<file path="src/rtl/boid_step_scheduler.sv">
// boid_step_scheduler: sequences the pair-interaction and per-boid update passes of one boid simulation step
module boid_step_scheduler #(
  parameter int N_BOIDS = 8,
  parameter int IDX_W   = 3,
  parameter int CNT_W   = 16
) (
  input  logic             clk,
  input  logic             reset,
  input  logic             en,
  output logic             busy,
  output logic             done,
  output logic             pair_valid,
  input  logic             pair_ready,
  output logic [IDX_W-1:0] pair_i,
  output logic [IDX_W-1:0] pair_j,
  output logic             pair_last,
  output logic             upd_valid,
  input  logic             upd_ready,
  output logic [IDX_W-1:0] upd_idx,
  output logic [CNT_W-1:0] step_count,
  output logic             overrun
);
  typedef enum logic [1:0] {IDLE, PAIR, UPDATE, DONE} state_t;
  localparam logic [IDX_W-1:0] LAST  = IDX_W'(N_BOIDS - 1);
  localparam logic [IDX_W-1:0] LAST2 = IDX_W'(N_BOIDS > 1 ? N_BOIDS - 2 : 0);
  state_t state, state_n;
  logic [IDX_W-1:0] i_n, j_n, j_inc;
  logic last_n;
  // next-state, next-index and next-pair_last; pair_i/pair_j double as the i/j registers
  always_comb begin
    state_n = state;
    i_n = pair_i;
    j_n = pair_j;
    j_inc = pair_j + IDX_W'(1);
    case (state)
      IDLE: if (en) begin
        i_n = '0;
        j_n = IDX_W'(1);
        state_n = (N_BOIDS == 1) ? UPDATE : PAIR;
      end
      PAIR: if (pair_ready) begin
        state_n = pair_last ? UPDATE : PAIR;
        j_n = pair_last ? pair_j : ((j_inc == pair_i) ? j_inc + IDX_W'(1) : j_inc);
      end
      UPDATE: if (upd_ready) begin
        if (pair_i == LAST) state_n = DONE;
        else begin
          i_n = pair_i + IDX_W'(1);
          j_n = (i_n == '0) ? IDX_W'(1) : '0;
          state_n = PAIR;
        end
      end
      DONE: state_n = IDLE;
      default: state_n = IDLE;
    endcase
    last_n = (state_n == PAIR) && (j_n == ((i_n == LAST) ? LAST2 : LAST));
  end
  // state and all outputs registered from the next-state decode
  always_ff @(posedge clk or negedge reset) begin
    if (!reset) begin
      state <= IDLE;
      busy <= 1'b0;
      done <= 1'b0;
      pair_valid <= 1'b0;
      upd_valid <= 1'b0;
      pair_last <= 1'b0;
      pair_i <= '0;
      pair_j <= '0;
      upd_idx <= '0;
      step_count <= '0;
      overrun <= 1'b0;
    end else begin
      state <= state_n;
      busy <= state_n != IDLE;
      done <= state_n == DONE;
      pair_valid <= state_n == PAIR;
      upd_valid <= state_n == UPDATE;
      pair_last <= last_n;
      pair_i <= i_n;
      pair_j <= j_n;
      upd_idx <= i_n;
      step_count <= step_count + CNT_W'(state_n == DONE);
      overrun <= overrun | (en && state != IDLE);
    end
  end
endmodule

</file>
<file path="config.mk">
export PLATFORM = asap7
export DESIGN_NAME = boid_step_scheduler
export DESIGN_NICKNAME = d
export VERILOG_FILES = /design/src/rtl/boid_step_scheduler.sv
export SDC_FILE = /design/constraint.sdc
export NUM_CORES = 1
export LEC_CHECK = 0
export BUFFER_PORTS_ARGS = -buffer_cell BUFx4_ASAP7_75t_R
export CAP_MARGIN = 5
export CORE_MARGIN = 1.5
export CORE_UTILIZATION = 60
export CORNER = WC
export CTS_CLUSTER_DIAMETER = 15
export DETAILED_ROUTE_END_ITERATION = 8
export PLACE_DENSITY = 0.88
export SKIP_LAST_GASP = 1
export SYNTH_ARGS = -nofsm -noshare
export SYNTH_HDL_FRONTEND = slang
export SYNTH_SLANG_ARGS = --single-unit
</file>
<file path="constraint.sdc">
# times in ps, capacitances in fF
create_clock -name clk -period 1610 [get_ports clk]
set_input_delay 322 -clock clk [delete_from_list [all_inputs] [get_ports clk]]
set_output_delay 322 -clock clk [all_outputs]
set_load 5 [all_outputs]
</file>
* After elaboration in Yosys (flattened, before gate mapping) *
Index checks and enable logic that the tools add are counted.
W data, S select, Z words.

word-level totals
  flip-flop bits (word level) = 30
  input bits = 5
  output and inout bits = 31
  word-level logic and storage cells = 50

operators by class
  add/subtract/negate cells = 4
  equal/unequal tests = 10
  muxes and demuxes = 19
  bitwise gates (word level) = 1
  reduce and logical (&&, ||, !) cells = 6

operator list
  operator               count
  $mux W3                9
  $add A16 B1 Y16        1
  $mux W2                5
  $add A3 B1 Y3 const B  3
  $pmux W3 S3            1
  $eq A2 B2 Y1 const B   4
  $pmux W2 S4            1
  $eq A3 B3 Y1           2
  $eq A3 B3 Y1 const B   2
  $pmux W3 S2            1
  $eq A2 B1 Y1 const B   2
  $reduce_bool A2 Y1     2
  $logic_not A3 Y1       1
  $logic_and A1 B1 Y1    2
  $logic_not A2 Y1       1
  $mux W1                2
  $or A1 B1 Y1           1

* Logic depth before layout (Yosys ltp) *
Gate-level depths: netlist of run 1.

  depth after elaboration = 8
  gate-level depth with buffers = 8

* Worst setup path after synthesis of run 1 *
No wires, ideal clock.

  path kind = input to register
  start point = input port upd_ready
  end point = register step_count[15]
  arrival = 640.9 ps
  required time = 1570.2 ps
  path slack = 929.3 ps
  stages on the path = 6
  buffers on the path = 0
  cell sequence = INVx1 OR5x1 OR5x1 OR3x1 OR4x1 XNOR2x1

on the way
  cells in the longest elaborated chain, start to end = 4

ends and longest elaborated chain
  what                    RTL line  source
  start: declaration      18        input logic upd_ready,
  $mux W2                 45        UPDATE: if (upd_ready) begin
  $pmux W2 S4             35        case (state)
  $eq A2 B2 Y1            82        step_count <= step_count + CNT_W'(state_n == DONE);
  $add A16 B1 Y16         82
  end signal: assignment  82
  end: declaration        20        output logic [CNT_W-1:0] step_count,

Every way passes these cells.

==> key figures, run 1 <==
Floorplan
  – I/O pins: 36
  – Row cnt: 23
  – Initial core utilization: roughly 63%
  – Die area: 89.04 µm²
  – Core Region: slightly below 40 µm²
  – Die width: around 9.4 µm
  – Height of the die: between 9 and 10 µm

STA
  – Final worst setup slack: approximately 950 ps
  – Setup_tns: 0 ps
  – Layout Skew: 6.673 ps
  – Final period util: 41.18%
  – Minimum clock period: 662.9 ps
  – Max Slew Vio Count: 0
  – RSZ-0062 raised after global routing: false
  – Finish-stage setup viols: 0
  – Slew HR: between 50% and 60%
  – Final hold violations: 0
  – Actual slew at the worst max-slew pin: roughly 160 ps
  – Fmax: between 1.5 and 2 GHz

Clocking
  – Clk sink count: 30
  – CTS tree: done
  – Root buf cell: BUFx2
  – CTS Hold Bufs: 0
  – Reg clk slew, reported paths: about 43 ps
  – Clock tree buffer depth: 2
  – Num CTS Buffers: 5
  – CTS resizes: 0
  – Number of setup buffers added after CTS: 0
  – Clock Latency Late Sink: between 70 and 80 ps
  – H-tree Lvls: 2

Worst setup path
  – CP startpoint kind: register
  – Crit end category: output port
  – Flop-to-flop setup slack: about 1000 ps
  – Kind of critical path: register to output port
  – CP Max Fanout: 9
  – CP max stage delay: approximately 140 ps
  – Buf/Inv on CP: 2
  – Critical path data arrival time: ~340 ps
  – Slowest CP cell: DFFASRHQNx1
  – RR Endpoint: step_count[15]
  – Crit path cell chain: INVx1 -> BUFx4
  – Top delay family on crit path: flip-flops
  – Worst endpoint required time: 1288 ps
  – Crit path capture: pair_i[0]
  – Critical Path Source: upd_idx[0]
  – WP depth: 2
  – Worst Reg2Reg Path Length in Cells: 6
  – FF-to-FF Start: upd_idx[1]

Synthesis
  – Post-synthesis cell count: between 150 and 200
  – Yosys top cell by area: DFFASRHQNx1
  – Synth async-reset ratio: 100.0%
  – Post-synthesis sequential area ratio: around 46%
  – Synth Flop Type: DFFASRHQNx1
  – Post-Syn Area: approximately 25 µm²
  – Yosys synthesis warning count: 1
  – Syn avg cell area: approximately 0.14 µm²
  – Seq cells post-synth: 30
  – Count of cell types in the netlist: 27
  – Synth top area share: 45.75%
  – Ranking of synthesized cells by area: DFFASRHQNx1 (46%), XNOR2x2 (7.1%), INVx1 (6.3%), OR3x1 (4.6%), AND2x2 (2.8%)

Power and ir drop
  – Post-layout power: just over 0.06 mW
  – Leak: approximately 320 nW
  – Worst VDD drop: around 730 µV
  – Pwr dens: between 1500 and 2000 mW/mm²

Placement
  – Dpl ws: between 800 and 900 ps
  – GPL Wtd Cong: 0.4934
  – I/O Buffers: 35
  – Placed insts: roughly 280
  – Hpwl dp: between 300 and 400 µm

Layout
  – Multi-input gate area: approximately 11 µm²
  – Final Non-Filler Cells: roughly 280
  – Commonest non-fill, non-tap cell in the layout: INVx1
  – # fillers: 187
  – Final #Nets: around 240
  – Antenna diodes: 0
  – Final core occ: 78.59%
  – Share of cells above drive strength 1: between 30 and 40%
  – Most frequent cells in the layout: INVx1 (36), BUFx4 (35), DFFASRHQNx1 (30), TIEHIx1 (30), OR3x1 (13)
  – FF+latch area: 11.37 µm²
  – Synthesis-to-layout area growth: 25.10%

Route
  – Total wire length: about 430 µm
  – DR vias: ~1700
  – Vias per cell: 5.901
  – Routed Antenna Nets: 0
  – Routed WL per cell: 1.504 µm
  – Drt pass-1 iters: 2
  – DRT iter0 DRCs: 58
  – DRC viols: 0

Global routing
  – Grt ovf: 0
  – Vias in the first global route: 1591
  – First-pass GRT wire length: around 710 µm
  – Global Route Usage Sum: a little over 6%
  – Largest net degree at the start of global routing: 31

Run
  – Maxcap violations: 0

Run status
  – Status: complete, no violations

Worst hold path
  – Hold/Removal Path Class: register to register
[stage by stage]
stage	hold WS, ps	cell area [µm²]
4_1_cts	99.83	31.10
2_1_floorplan	103.4	26.13
3_5_place_dp	100.8	30.21
3_3_place_gp	99.72	30.21
5_1_grt	105.5	31.10
6_report	98.54	31.10
[area by class of cell]
cell class | instances | share of cell area (%)
clock buffers | 8 | 2.860
tie cells | 30 | 4.219
flip-flops and latches | 30 | 36.57
inverters | 36 | 5.063
well taps | 46 | 4.313
multi-input cells | 99 | 35.49
repair buffers | 35 | 11.49
[tightest hold or removal path: stages (launching register included)]
cell	delay, ps
DFFASRHQNx1	87
INVx1	24
XNOR2x1	15
[routing by layer]
layer | vias up | wire, µm | track usage, % | part of all wire (%)
M1 | 655 | - | - | -
M2 | 898 | 145 | 12.88 | 34
M3 | 97 | 220 | 12.63 | 52
M4 | 26 | 39 | 2.021 | 9.1
M5 | 0 | 22 | 2.667 | 5.2
M6 | 0 | 0 | 0 | 0
M7 | - | 0 | 0 | 0
[how the worst min path moves through the flow]
stage / cells after the start / slack [ps] / end / startpoint
finish: 2 / 99 / step_count[15] / step_count[15]
detailed placement: 2 / 101 / step_count[15] / step_count[15]
CTS: 2 / 100 / step_count[15] / step_count[15]
floorplan: 1 / 103 / upd_idx[2] / upd_idx[2]
global route: 2 / 105 / step_count[15] / step_count[15]
global placement: 2 / 100 / step_count[15] / step_count[15]
[Yosys cell counts, drive strengths merged, types with 4 or more instances]
cell and n:
NAND2 7, DFFASRHQN 30, OR5 4, INV 36, OAI21 4, OR4 5, AND2 8, AND3 6
NOR2 4, XNOR2 14, OR2 6, AO21 8, OR3 13, OA21 6, OA211 4, BUF 11
[sequential cells by signal, indices dropped and copies added, names as in the netlist]
signal	cells
busy	1
done	1
overrun	1
pair_j	3
pair_last	1
pair_valid	1
state	2
step_count	16
upd_idx	3
upd_valid	1
[cell families (layout without fill, tap and decap cells)]
kind of cell / Yosys count / count (layout) / share of synthesized area (%)
buf+inv: 47 / 79 / 9.677
compound gates: 30 / 30 / 14.72
simple gates: 55 / 55 / 20.47
flops: 30 / 30 / 45.75
xor+xnor: 14 / 14 / 9.208
other cells: 1 / 30 / 0.1760
[power breakdown]
group	total, mW	switching (mW)	internal, mW	leakage (nW)
Clock	0.0130	0.00564	0.00735	14.6
Sequential	0.0209	0.00407	0.0168	69.2
Combinational	0.0272	0.0140	0.0129	237
Note: power is estimated with default switching activity, not from simulation.
==> inputs of run 2 (changes only) <==
--- a/config.mk
+++ b/config.mk
@@ -8,11 +8,11 @@
 export BUFFER_PORTS_ARGS = -buffer_cell BUFx4_ASAP7_75t_R
 export CAP_MARGIN = 5
 export CORE_MARGIN = 1.5
-export CORE_UTILIZATION = 60
+export CORE_UTILIZATION = 56
 export CORNER = WC
 export CTS_CLUSTER_DIAMETER = 15
 export DETAILED_ROUTE_END_ITERATION = 8
-export PLACE_DENSITY = 0.88
+export PLACE_DENSITY = 0.83
 export SKIP_LAST_GASP = 1
 export SYNTH_ARGS = -nofsm -noshare
 export SYNTH_HDL_FRONTEND = slang
==> constraint.sdc (replaced) <==
# times in ps, capacitances in fF
create_clock -name clk -period 640 [get_ports clk]
set_input_delay 128 -clock clk [delete_from_list [all_inputs] [get_ports clk]]
set_output_delay 128 -clock clk [all_outputs]
set_load 5 [all_outputs]
==> run 2 against run 1 <==
Compared with the run above: clock power grew 140%; first-iteration DRC count shrank 22%; global-route usage shrank 0.11 points; via count grew 1.1%; clock skew grew 0.086 ps; flip-flop and latch count is the same; routed wire length grew 0.47%; non-clock buffer count grew 5; sequential share of layout area shrank 0.42 points; count of clock-buffer cells in the layout shrank 1; combinational power grew to 2.7 times the previous value; utilization shrank 5.5 points; critical endpoint is now step_count[15]; largest power group unchanged; highest routed layer unchanged.
==> key figures, run 2 (synthesized netlist as in run 1, its figures left out) <==
Layout
  – Reg with most FFs: step_count
  – Final Non-Filler Cells: 291 (+2.5%)
  – Share of cells above drive strength 1: 35.39% (+1.4 points)
  – Most frequent cells in the layout: INVx1 (36), BUFx4 (35), DFFASRHQNx1 (30), TIEHIx1 (30), OR3x1 (13)
  – Commonest non-fill, non-tap cell in the layout: INVx1
  – Multi-input gate area: 11.04 µm² (unchanged)
  – Max reg flops: 16 (unchanged)
  – Synthesis-to-layout area growth: 26.57%
  – Biggest regs: step_count (16), pair_j (3), upd_idx (3)
  – FF+latch area: 11.37 µm² (unchanged)
  – Final #Nets: 247 (+2.1%)
  – Antenna diodes: 0 (unchanged)
  – # fillers: 231 (+24%)

Power and ir drop
  – Leak: 326.9 nW (+2.0%)
  – Pwr dens: 4870 mW/mm² (+150%)
  – Worst VDD drop: 1094 µV (+50%)

Floorplan
  – Die width: 9.662 µm (+2.4%)
  – Die area: 93.35 µm² (+4.8%)
  – I/O pins: 36 (unchanged)
  – Initial core utilization: 57.76% (-5.1 points)
  – Height of the die: 9.662 µm (+2.4%)
  – Core Region: 43.04 µm² (+8.8%)
  – Row cnt: 24 (+4.3%)

Placement
  – Placed insts: 283 (+2.5%)
  – GPL Wtd Cong: 0.5057 (+2.5%)
  – Hpwl dp: 350.5 µm (+0.52%)
  – I/O Buffers: 35 (unchanged)

Clocking
  – CTS tree: done
  – Clock tree buffer depth: 2 (unchanged)
  – Number of setup buffers added after CTS: 0 (unchanged)
  – CTS Hold Bufs: 0 (unchanged)
  – Clock Latency Late Sink: 75 ps (+2 ps)
  – Num CTS Buffers: 5 (unchanged)
  – Root buf cell: BUFx2
  – Clk sink count: 30 (unchanged)
  – H-tree Lvls: 2 (unchanged)
  – CTS resizes: 0 (unchanged)
  – Reg clk slew, reported paths: 48 ps (+5 ps)

Worst setup path
  – Crit end category: register
  – Kind of critical path: register to register
  – CP Max Fanout: 7 (-2)
  – CP max stage delay: 101 ps (-37 ps)
  – Slowest CP cell: DFFASRHQNx1
  – Critical path data arrival time: 586 ps (+245 ps)
  – Worst Reg2Reg Path Length in Cells: 6 (unchanged)
  – Top delay family on crit path: simple AND/OR/NAND/NOR gates
  – Worst endpoint required time: 688 ps (-600 ps)
  – CP startpoint kind: register
  – WP depth: 6 (+4)
  – Buf/Inv on CP: 0 (-2)
  – Crit path cell chain: OR3x1 -> OR5x1 -> OR5x1 -> OR3x1 -> OR4x1 -> XNOR2x1

STA
  – Finish-stage setup viols: 0 (unchanged)
  – Final hold violations: 0 (unchanged)
  – Layout Skew: 6.759 ps (+0.08641 ps)
  – Setup_tns: 0 ps (unchanged)
  – Minimum clock period: 537.9 ps
  – Final period util: a little over four fifths
  – Actual slew at the worst max-slew pin: 106.8 ps (-49.37 ps)
  – Max Slew Vio Count: 0 (unchanged)
  – RSZ-0062 raised after global routing: false
  – Fmax: between 1.5 and 2 GHz
  – Slew HR: 66.62% (+15 points)

Route
  – DR vias: 1694 (+1.1%)
  – Vias per cell: 5.821 (-1.4%)
  – DRT iter0 DRCs: 45 (-22%)
  – Total wire length: 429 µm (+0.47%)
  – DR WL M4: 37 µm (-5.1%)
  – M2 WL: 154 µm (+6.2%)
  – Drt pass-1 iters: 2 (unchanged)
  – Routed Antenna Nets: 0 (unchanged)
  – DR WL M3: 226 µm (+2.7%)
  – Routed WL per cell: 1.474 µm (-1.9%)
  – DRC viols: 0 (unchanged)

Run
  – Maxcap violations: 0 (unchanged)

Run status
  – Status: complete, no violations

Global routing
  – First-pass GRT wire length: 706 µm (-0.70%)
  – GR M3 Demand/Resource: 12.91% (+0.28 points)
  – Vias in the first global route: 1586 (-0.31%)
  – Grt ovf: 0 (unchanged)
  – M2 Track Usage GR: 12.39% (-0.49 points)
  – GRT busiest layer: M3
  – Global Route Usage Sum: 6.078% (-0.11 points)
  – Largest net degree at the start of global routing: 31 (unchanged)
  – M4 GRT Util: 2.432% (+0.41 points)

Worst hold path
  – Hold/Removal Path Class: input port to async pin
run 2: cell count changes in the layout (fill, tap and decap cells not counted):
cell / before / now
BUFx10: 0 / 1
BUFx2: 5 / 10
BUFx8: 3 / 1
INVx4: 0 / 1
run 2: where the power goes:
part	total (mW)	internal (mW)	leakage, nW	switching [mW]
registers	0.0493	0.0421	69.2	0.00704
clock network	0.0315	0.0161	13.7	0.0154
logic	0.0725	0.0334	244	0.0388
run 2: path summary, 6_finish.rpt:
path | start | end | slack [ps]
max reg2reg | upd_idx[1] | step_count[15] | 102
min reg2reg | step_count[15] | step_count[15] | 98
min | reset | step_count[6] | 61
min in group clk | en | overrun | 92
max in group asynchronous | reset | pair_j[2] | 540
max | upd_idx[1] | step_count[15] | 102
run 2: worst reg2reg max path: stages, from the launching register on:
cell and delay (ps):
DFFASRHQNx1 101, OR3x1 68, OR5x1 77, OR5x1 92, OR3x1 80, OR4x1 74, XNOR2x1 20
run 2: cell type report:
class / count / area share, %
clock buffers: 7 / 2.363
clock inverters: 1 / 0.2780
inverters: 36 / 5.005
multi-input cells: 99 / 35.08
flip-flops and latches: 30 / 36.14
well taps: 48 / 4.449
tie cells: 30 / 4.171
repair buffers: 40 / 12.51
run 2: metal layers:
layer	up-vias	share of wire, %
M4	22	8.6
M1	663	-
M6	0	0
M5	0	2.3
M3	88	53
M7	-	0
M2	921	36
run 2: per-stage QoR:
stage,total power [mW],area (µm²),setup slack (ps),utilization (%),hold slack (ps)
detailed placement,0.1228,30.63,99.92,71.17,100.8
global placement,0.1223,30.63,106.1,71.17,99.71
global route,0.1589,31.46,84.80,73.10,57.76
floorplan,0.1095,26.13,89.44,-,99.75
CTS,0.1536,31.46,98.92,73.10,61.91
finish,0.1532,31.46,102.1,73.10,61.06
==> inputs of run 3 (changes only) <==
--- a/config.mk
+++ b/config.mk
@@ -5,14 +5,15 @@
 export SDC_FILE = /design/constraint.sdc
 export NUM_CORES = 1
 export LEC_CHECK = 0
+export ABC_AREA = 1
 export BUFFER_PORTS_ARGS = -buffer_cell BUFx4_ASAP7_75t_R
 export CAP_MARGIN = 5
 export CORE_MARGIN = 1.5
-export CORE_UTILIZATION = 56
+export CORE_UTILIZATION = 52
 export CORNER = WC
 export CTS_CLUSTER_DIAMETER = 15
 export DETAILED_ROUTE_END_ITERATION = 8
-export PLACE_DENSITY = 0.83
+export PLACE_DENSITY = 0.8
 export SKIP_LAST_GASP = 1
 export SYNTH_ARGS = -nofsm -noshare
 export SYNTH_HDL_FRONTEND = slang
==> constraint.sdc (replaced) <==
# times in ps, capacitances in fF
create_clock -name clk -period 450 [get_ports clk]
set_input_delay 90 -clock clk [delete_from_list [all_inputs] [get_ports clk]]
set_output_delay 90 -clock clk [all_outputs]
set_load 5 [all_outputs]
==> run 3 against run 2 <==
Compared with the run above: global-route usage about the same; routed wire length up 20%; setup slack worse by 100 ps; combinational power up 130%; utilization down 3.2 points; via count up 18%.
==> key figures, run 3 <==
Power and ir drop
  – Combinational share of power: 60.5% (+13 points)
  – Switching power: 0.1301 mW (+110%)
  – Reg power frac: 28.2% (-3.9 points)
  – Clock Power Share: 11.3% (-9.2 points)
  – Cell-internal power: 0.1435 mW (+57%)
  – Post-layout power: 0.2741 mW (+79%)
  – Sw Share: 47.49% (+7.5 points)
  – Worst VDD drop: 2074 µV (+90%)
  – Leak: 442.3 nW (+35%)
  – Pwr dens: 7117 mW/mm² (+46%)

Layout
  – Biggest regs: step_count (16), pair_j (3), upd_idx (3)
  – Share of cells above drive strength 1: 37.50% (+2.1 points)
  – Synthesis-to-layout area growth: 28.20%
  – Final #Nets: 317 (+28%)
  – Antenna diodes: 0 (unchanged)
  – Multi-input gate area: 15.51 µm² (+41%)
  – Commonest non-fill, non-tap cell in the layout: INVx1
  – Reg with most FFs: step_count
  – Final Cell Area: 38.51 µm² (+22%)
  – # fillers: 289 (+25%)
  – Max reg flops: 16 (unchanged)
  – FF+latch area: 11.37 µm² (unchanged)
  – Most frequent cells in the layout: INVx1 (44), BUFx4 (35), DFFASRHQNx1 (30), TIEHIx1 (30), BUFx2 (28)

Run
  – Maxcap violations: 0 (unchanged)

Placement
  – DP Area: 37.12 µm² (+21%)
  – Hpwl dp: 428.1 µm (+22%)
  – Dpl ws: -11.14 ps (-111.1 ps)
  – GPL Wtd Cong: 0.5494 (+8.6%)
  – I/O Buffers: 35 (unchanged)

Global routing
  – Global Route Usage Sum: 6.029% (-0.050 points)
  – First-pass GRT wire length: 881 µm (+25%)
  – Grt ovf: 0 (unchanged)
  – Largest net degree at the start of global routing: 31 (unchanged)
  – Vias in the first global route: 1991 (+26%)

STA
  – Actual slew at the worst max-slew pin: 116.9 ps (+10.14 ps)
  – Fmax: 2.232 GHz (+20%)
  – Final period util: 99.55% (+15 points)
  – Minimum clock period: 448.0 ps (-89.96 ps)
  – Setup_tns: 0 ps (unchanged)
  – Final hold violations: 0 (unchanged)
  – Layout Skew: 6.476 ps (-0.2829 ps)
  – Slew HR: 63.45% (-3.2 points)
  – RSZ-0062 raised after global routing: true
  – Final worst setup slack: 2.042 ps (-100.0 ps)
  – Finish-stage setup viols: 0 (unchanged)
  – Max Slew Vio Count: 0 (unchanged)

Worst setup path
  – Crit end category: register
  – CP startpoint kind: register
  – Worst endpoint required time: 494 ps (-193 ps)
  – Critical path data arrival time: 492 ps (-93 ps)
  – CP Max Fanout: 5 (-2)
  – Kind of critical path: register to register

Route
  – DRC viols: 0 (unchanged)
  – DRT iter0 DRCs: 33 (-27%)
  – Total wire length: 513 µm (+20%)
  – Routed WL per cell: 1.402 µm (-4.9%)
  – Routed Antenna Nets: 0 (unchanged)
  – Drt pass-1 iters: 3 (+1)
  – Vias per cell: 5.484 (-5.8%)
  – DR vias: 2007 (+18%)

Synthesis
  – Ranking of synthesized cells by area: DFFASRHQNx1 (38%), NAND2x1 (7.0%), INVx1 (6.8%), OAI21x1 (6.6%), NAND3x1 (6.4%)
  – Yosys top cell by area: DFFASRHQNx1
  – Area fraction in compound gates after synthesis: 12.14% (-2.6 points)
  – Syn avg cell area: 0.1347 µm² (-4.1%)
  – Seq cells post-synth: 30 (unchanged)
  – Xor/xnor share of the synthesized area: 6.408% (-2.8 points)
  – Main combinational cell family by area after synthesis: simple AND/OR/NAND/NOR gates
  – Count of cell types in the netlist: 25 (-7.4%)
  – Top post-synthesis cells by count: INVx1 (47), DFFASRHQNx1 (30), NAND2x1 (24)
  – Synth async-reset ratio: 100.0% (unchanged)
  – Post-Syn Area: 30.04 µm² (+21%)
  – Yosys synthesis warning count: 1 (unchanged)
  – Simple-gate share of the synthesized area: 32.72% (+12 points)
  – Synth top area share: 37.86% (-7.9 points)
  – Leading cell type by number of instances after synthesis: INVx1
  – Adder-cell area share of the yosys netlist: 0% (unchanged)
  – Post-synthesis cell count: 223 (+26%)
  – Synth Flop Type: DFFASRHQNx1
  – Post-synthesis sequential area ratio: 37.86% (-7.9 points)

Floorplan
  – I/O pins: 36 (unchanged)
  – Die area: 112.3 µm² (+20%)
  – Height of the die: 10.60 µm (+9.7%)
  – Die width: 10.60 µm (+9.7%)
  – Row cnt: 27 (+13%)
  – Core Region: 55.11 µm² (+28%)
  – Initial core utilization: 54.50% (-3.3 points)

Clocking
  – Clock tree buffer depth: 2 (unchanged)
  – Root buf cell: BUFx2
  – CTS tree: done
  – Clk sink count: 30 (unchanged)
  – H-tree Lvls: 2 (unchanged)
  – Clock Latency Late Sink: 72 ps (-3 ps)
  – Reg clk slew, reported paths: 40 ps (-8 ps)
  – Num CTS Buffers: 5 (unchanged)

Run status
  – Status: complete, no violations

Worst hold path
  – Hold/Removal Path Class: input port to async pin
-- run 3: cell count changes after synthesis, moves of 11 or more --
| cell | delta |
|---|---|
| NAND2x1 | +17 |
| OAI21x1 | +13 |
| OR3x1 | -13 |
| XOR2x2 | +12 |
| INVx1 | +11 |
| NAND3x1 | +11 |
| XNOR2x2 | -11 |
-- run 3: final timing paths --
path	startpoint	end	slack, ps	cells after the start
worst min register to register	overrun	overrun	98	2
worst max register to register	state[1]	step_count[7]	2	8
worst max-delay path	state[1]	step_count[7]	2	8
max in group asynchronous	reset	upd_valid	385	1
min in group clk	en	overrun	54	2
worst min-delay path	reset	step_count[14]	29	1
-- run 3: cells by family (layout without fill, tap and decap cells) --
family | count (synthesis) | in the layout
xor+xnor | 12 | 12
compound gates | 32 | 32
buf+inv | 63 | 123
flops | 30 | 30
other cells | 1 | 30
simple gates | 85 | 85
-- run 3: timing repair --
action,CTS,global route
gates resized for setup,1,5
setup buffers,3,6
endpoints found under the setup margin,7,15
cloned,0,0
pin swaps,7,7
hold buffers,0,0
-- run 3: power groups by stage --
stage	sequential (mW)	clock (mW)	combinational, mW
finish	0.0774	0.0309	0.166
global route	0.0785	0.0339	0.175
CTS	0.0776	0.0317	0.164
detailed placement	0.0794	0	0.160
global placement	0.0792	0	0.159
floorplan	0.0738	0	0.129
-- run 3: stage by stage --
step,utilization [%],hold WS [ps],instances
after floorplan,-,61.75,252
after global placement,67.35,98.94,350
after detailed placement,67.35,99.66,350
after CTS,68.73,28.26,360
after global routing,69.87,23.71,366
final,69.87,28.77,366
-- run 3: worst max-delay path: stages (launching register included) --
cell and delay [ps]:
DFFASRHQNx1 129, NAND2x2 42, INVx2 20, NAND3x1 24
OAI21x1 33, NAND3x2 44, BUFx6f 43, NOR3x2 28
XOR2x2 57
-- run 3: area by class of cell --
type	instances	area share, %
Multi-Input combinational cell	129	40.29
Sequential cell	30	29.53
Timing Repair Buffer	61	14.54
Tie cell	30	3.408
Inverter	55	6.816
Tap cell	54	4.089
Clock buffer	7	1.325
-- run 3: per-layer routing --
| layer | routed length, µm | GRT usage (%) |
|---|---|---|
| M7 | 0 | 0 |
| M4 | 39 | 2.308 |
| M6 | 0 | 0 |
| M5 | 18 | 1.752 |
| M2 | 180 | 12.26 |
| M3 | 275 | 12.89 |
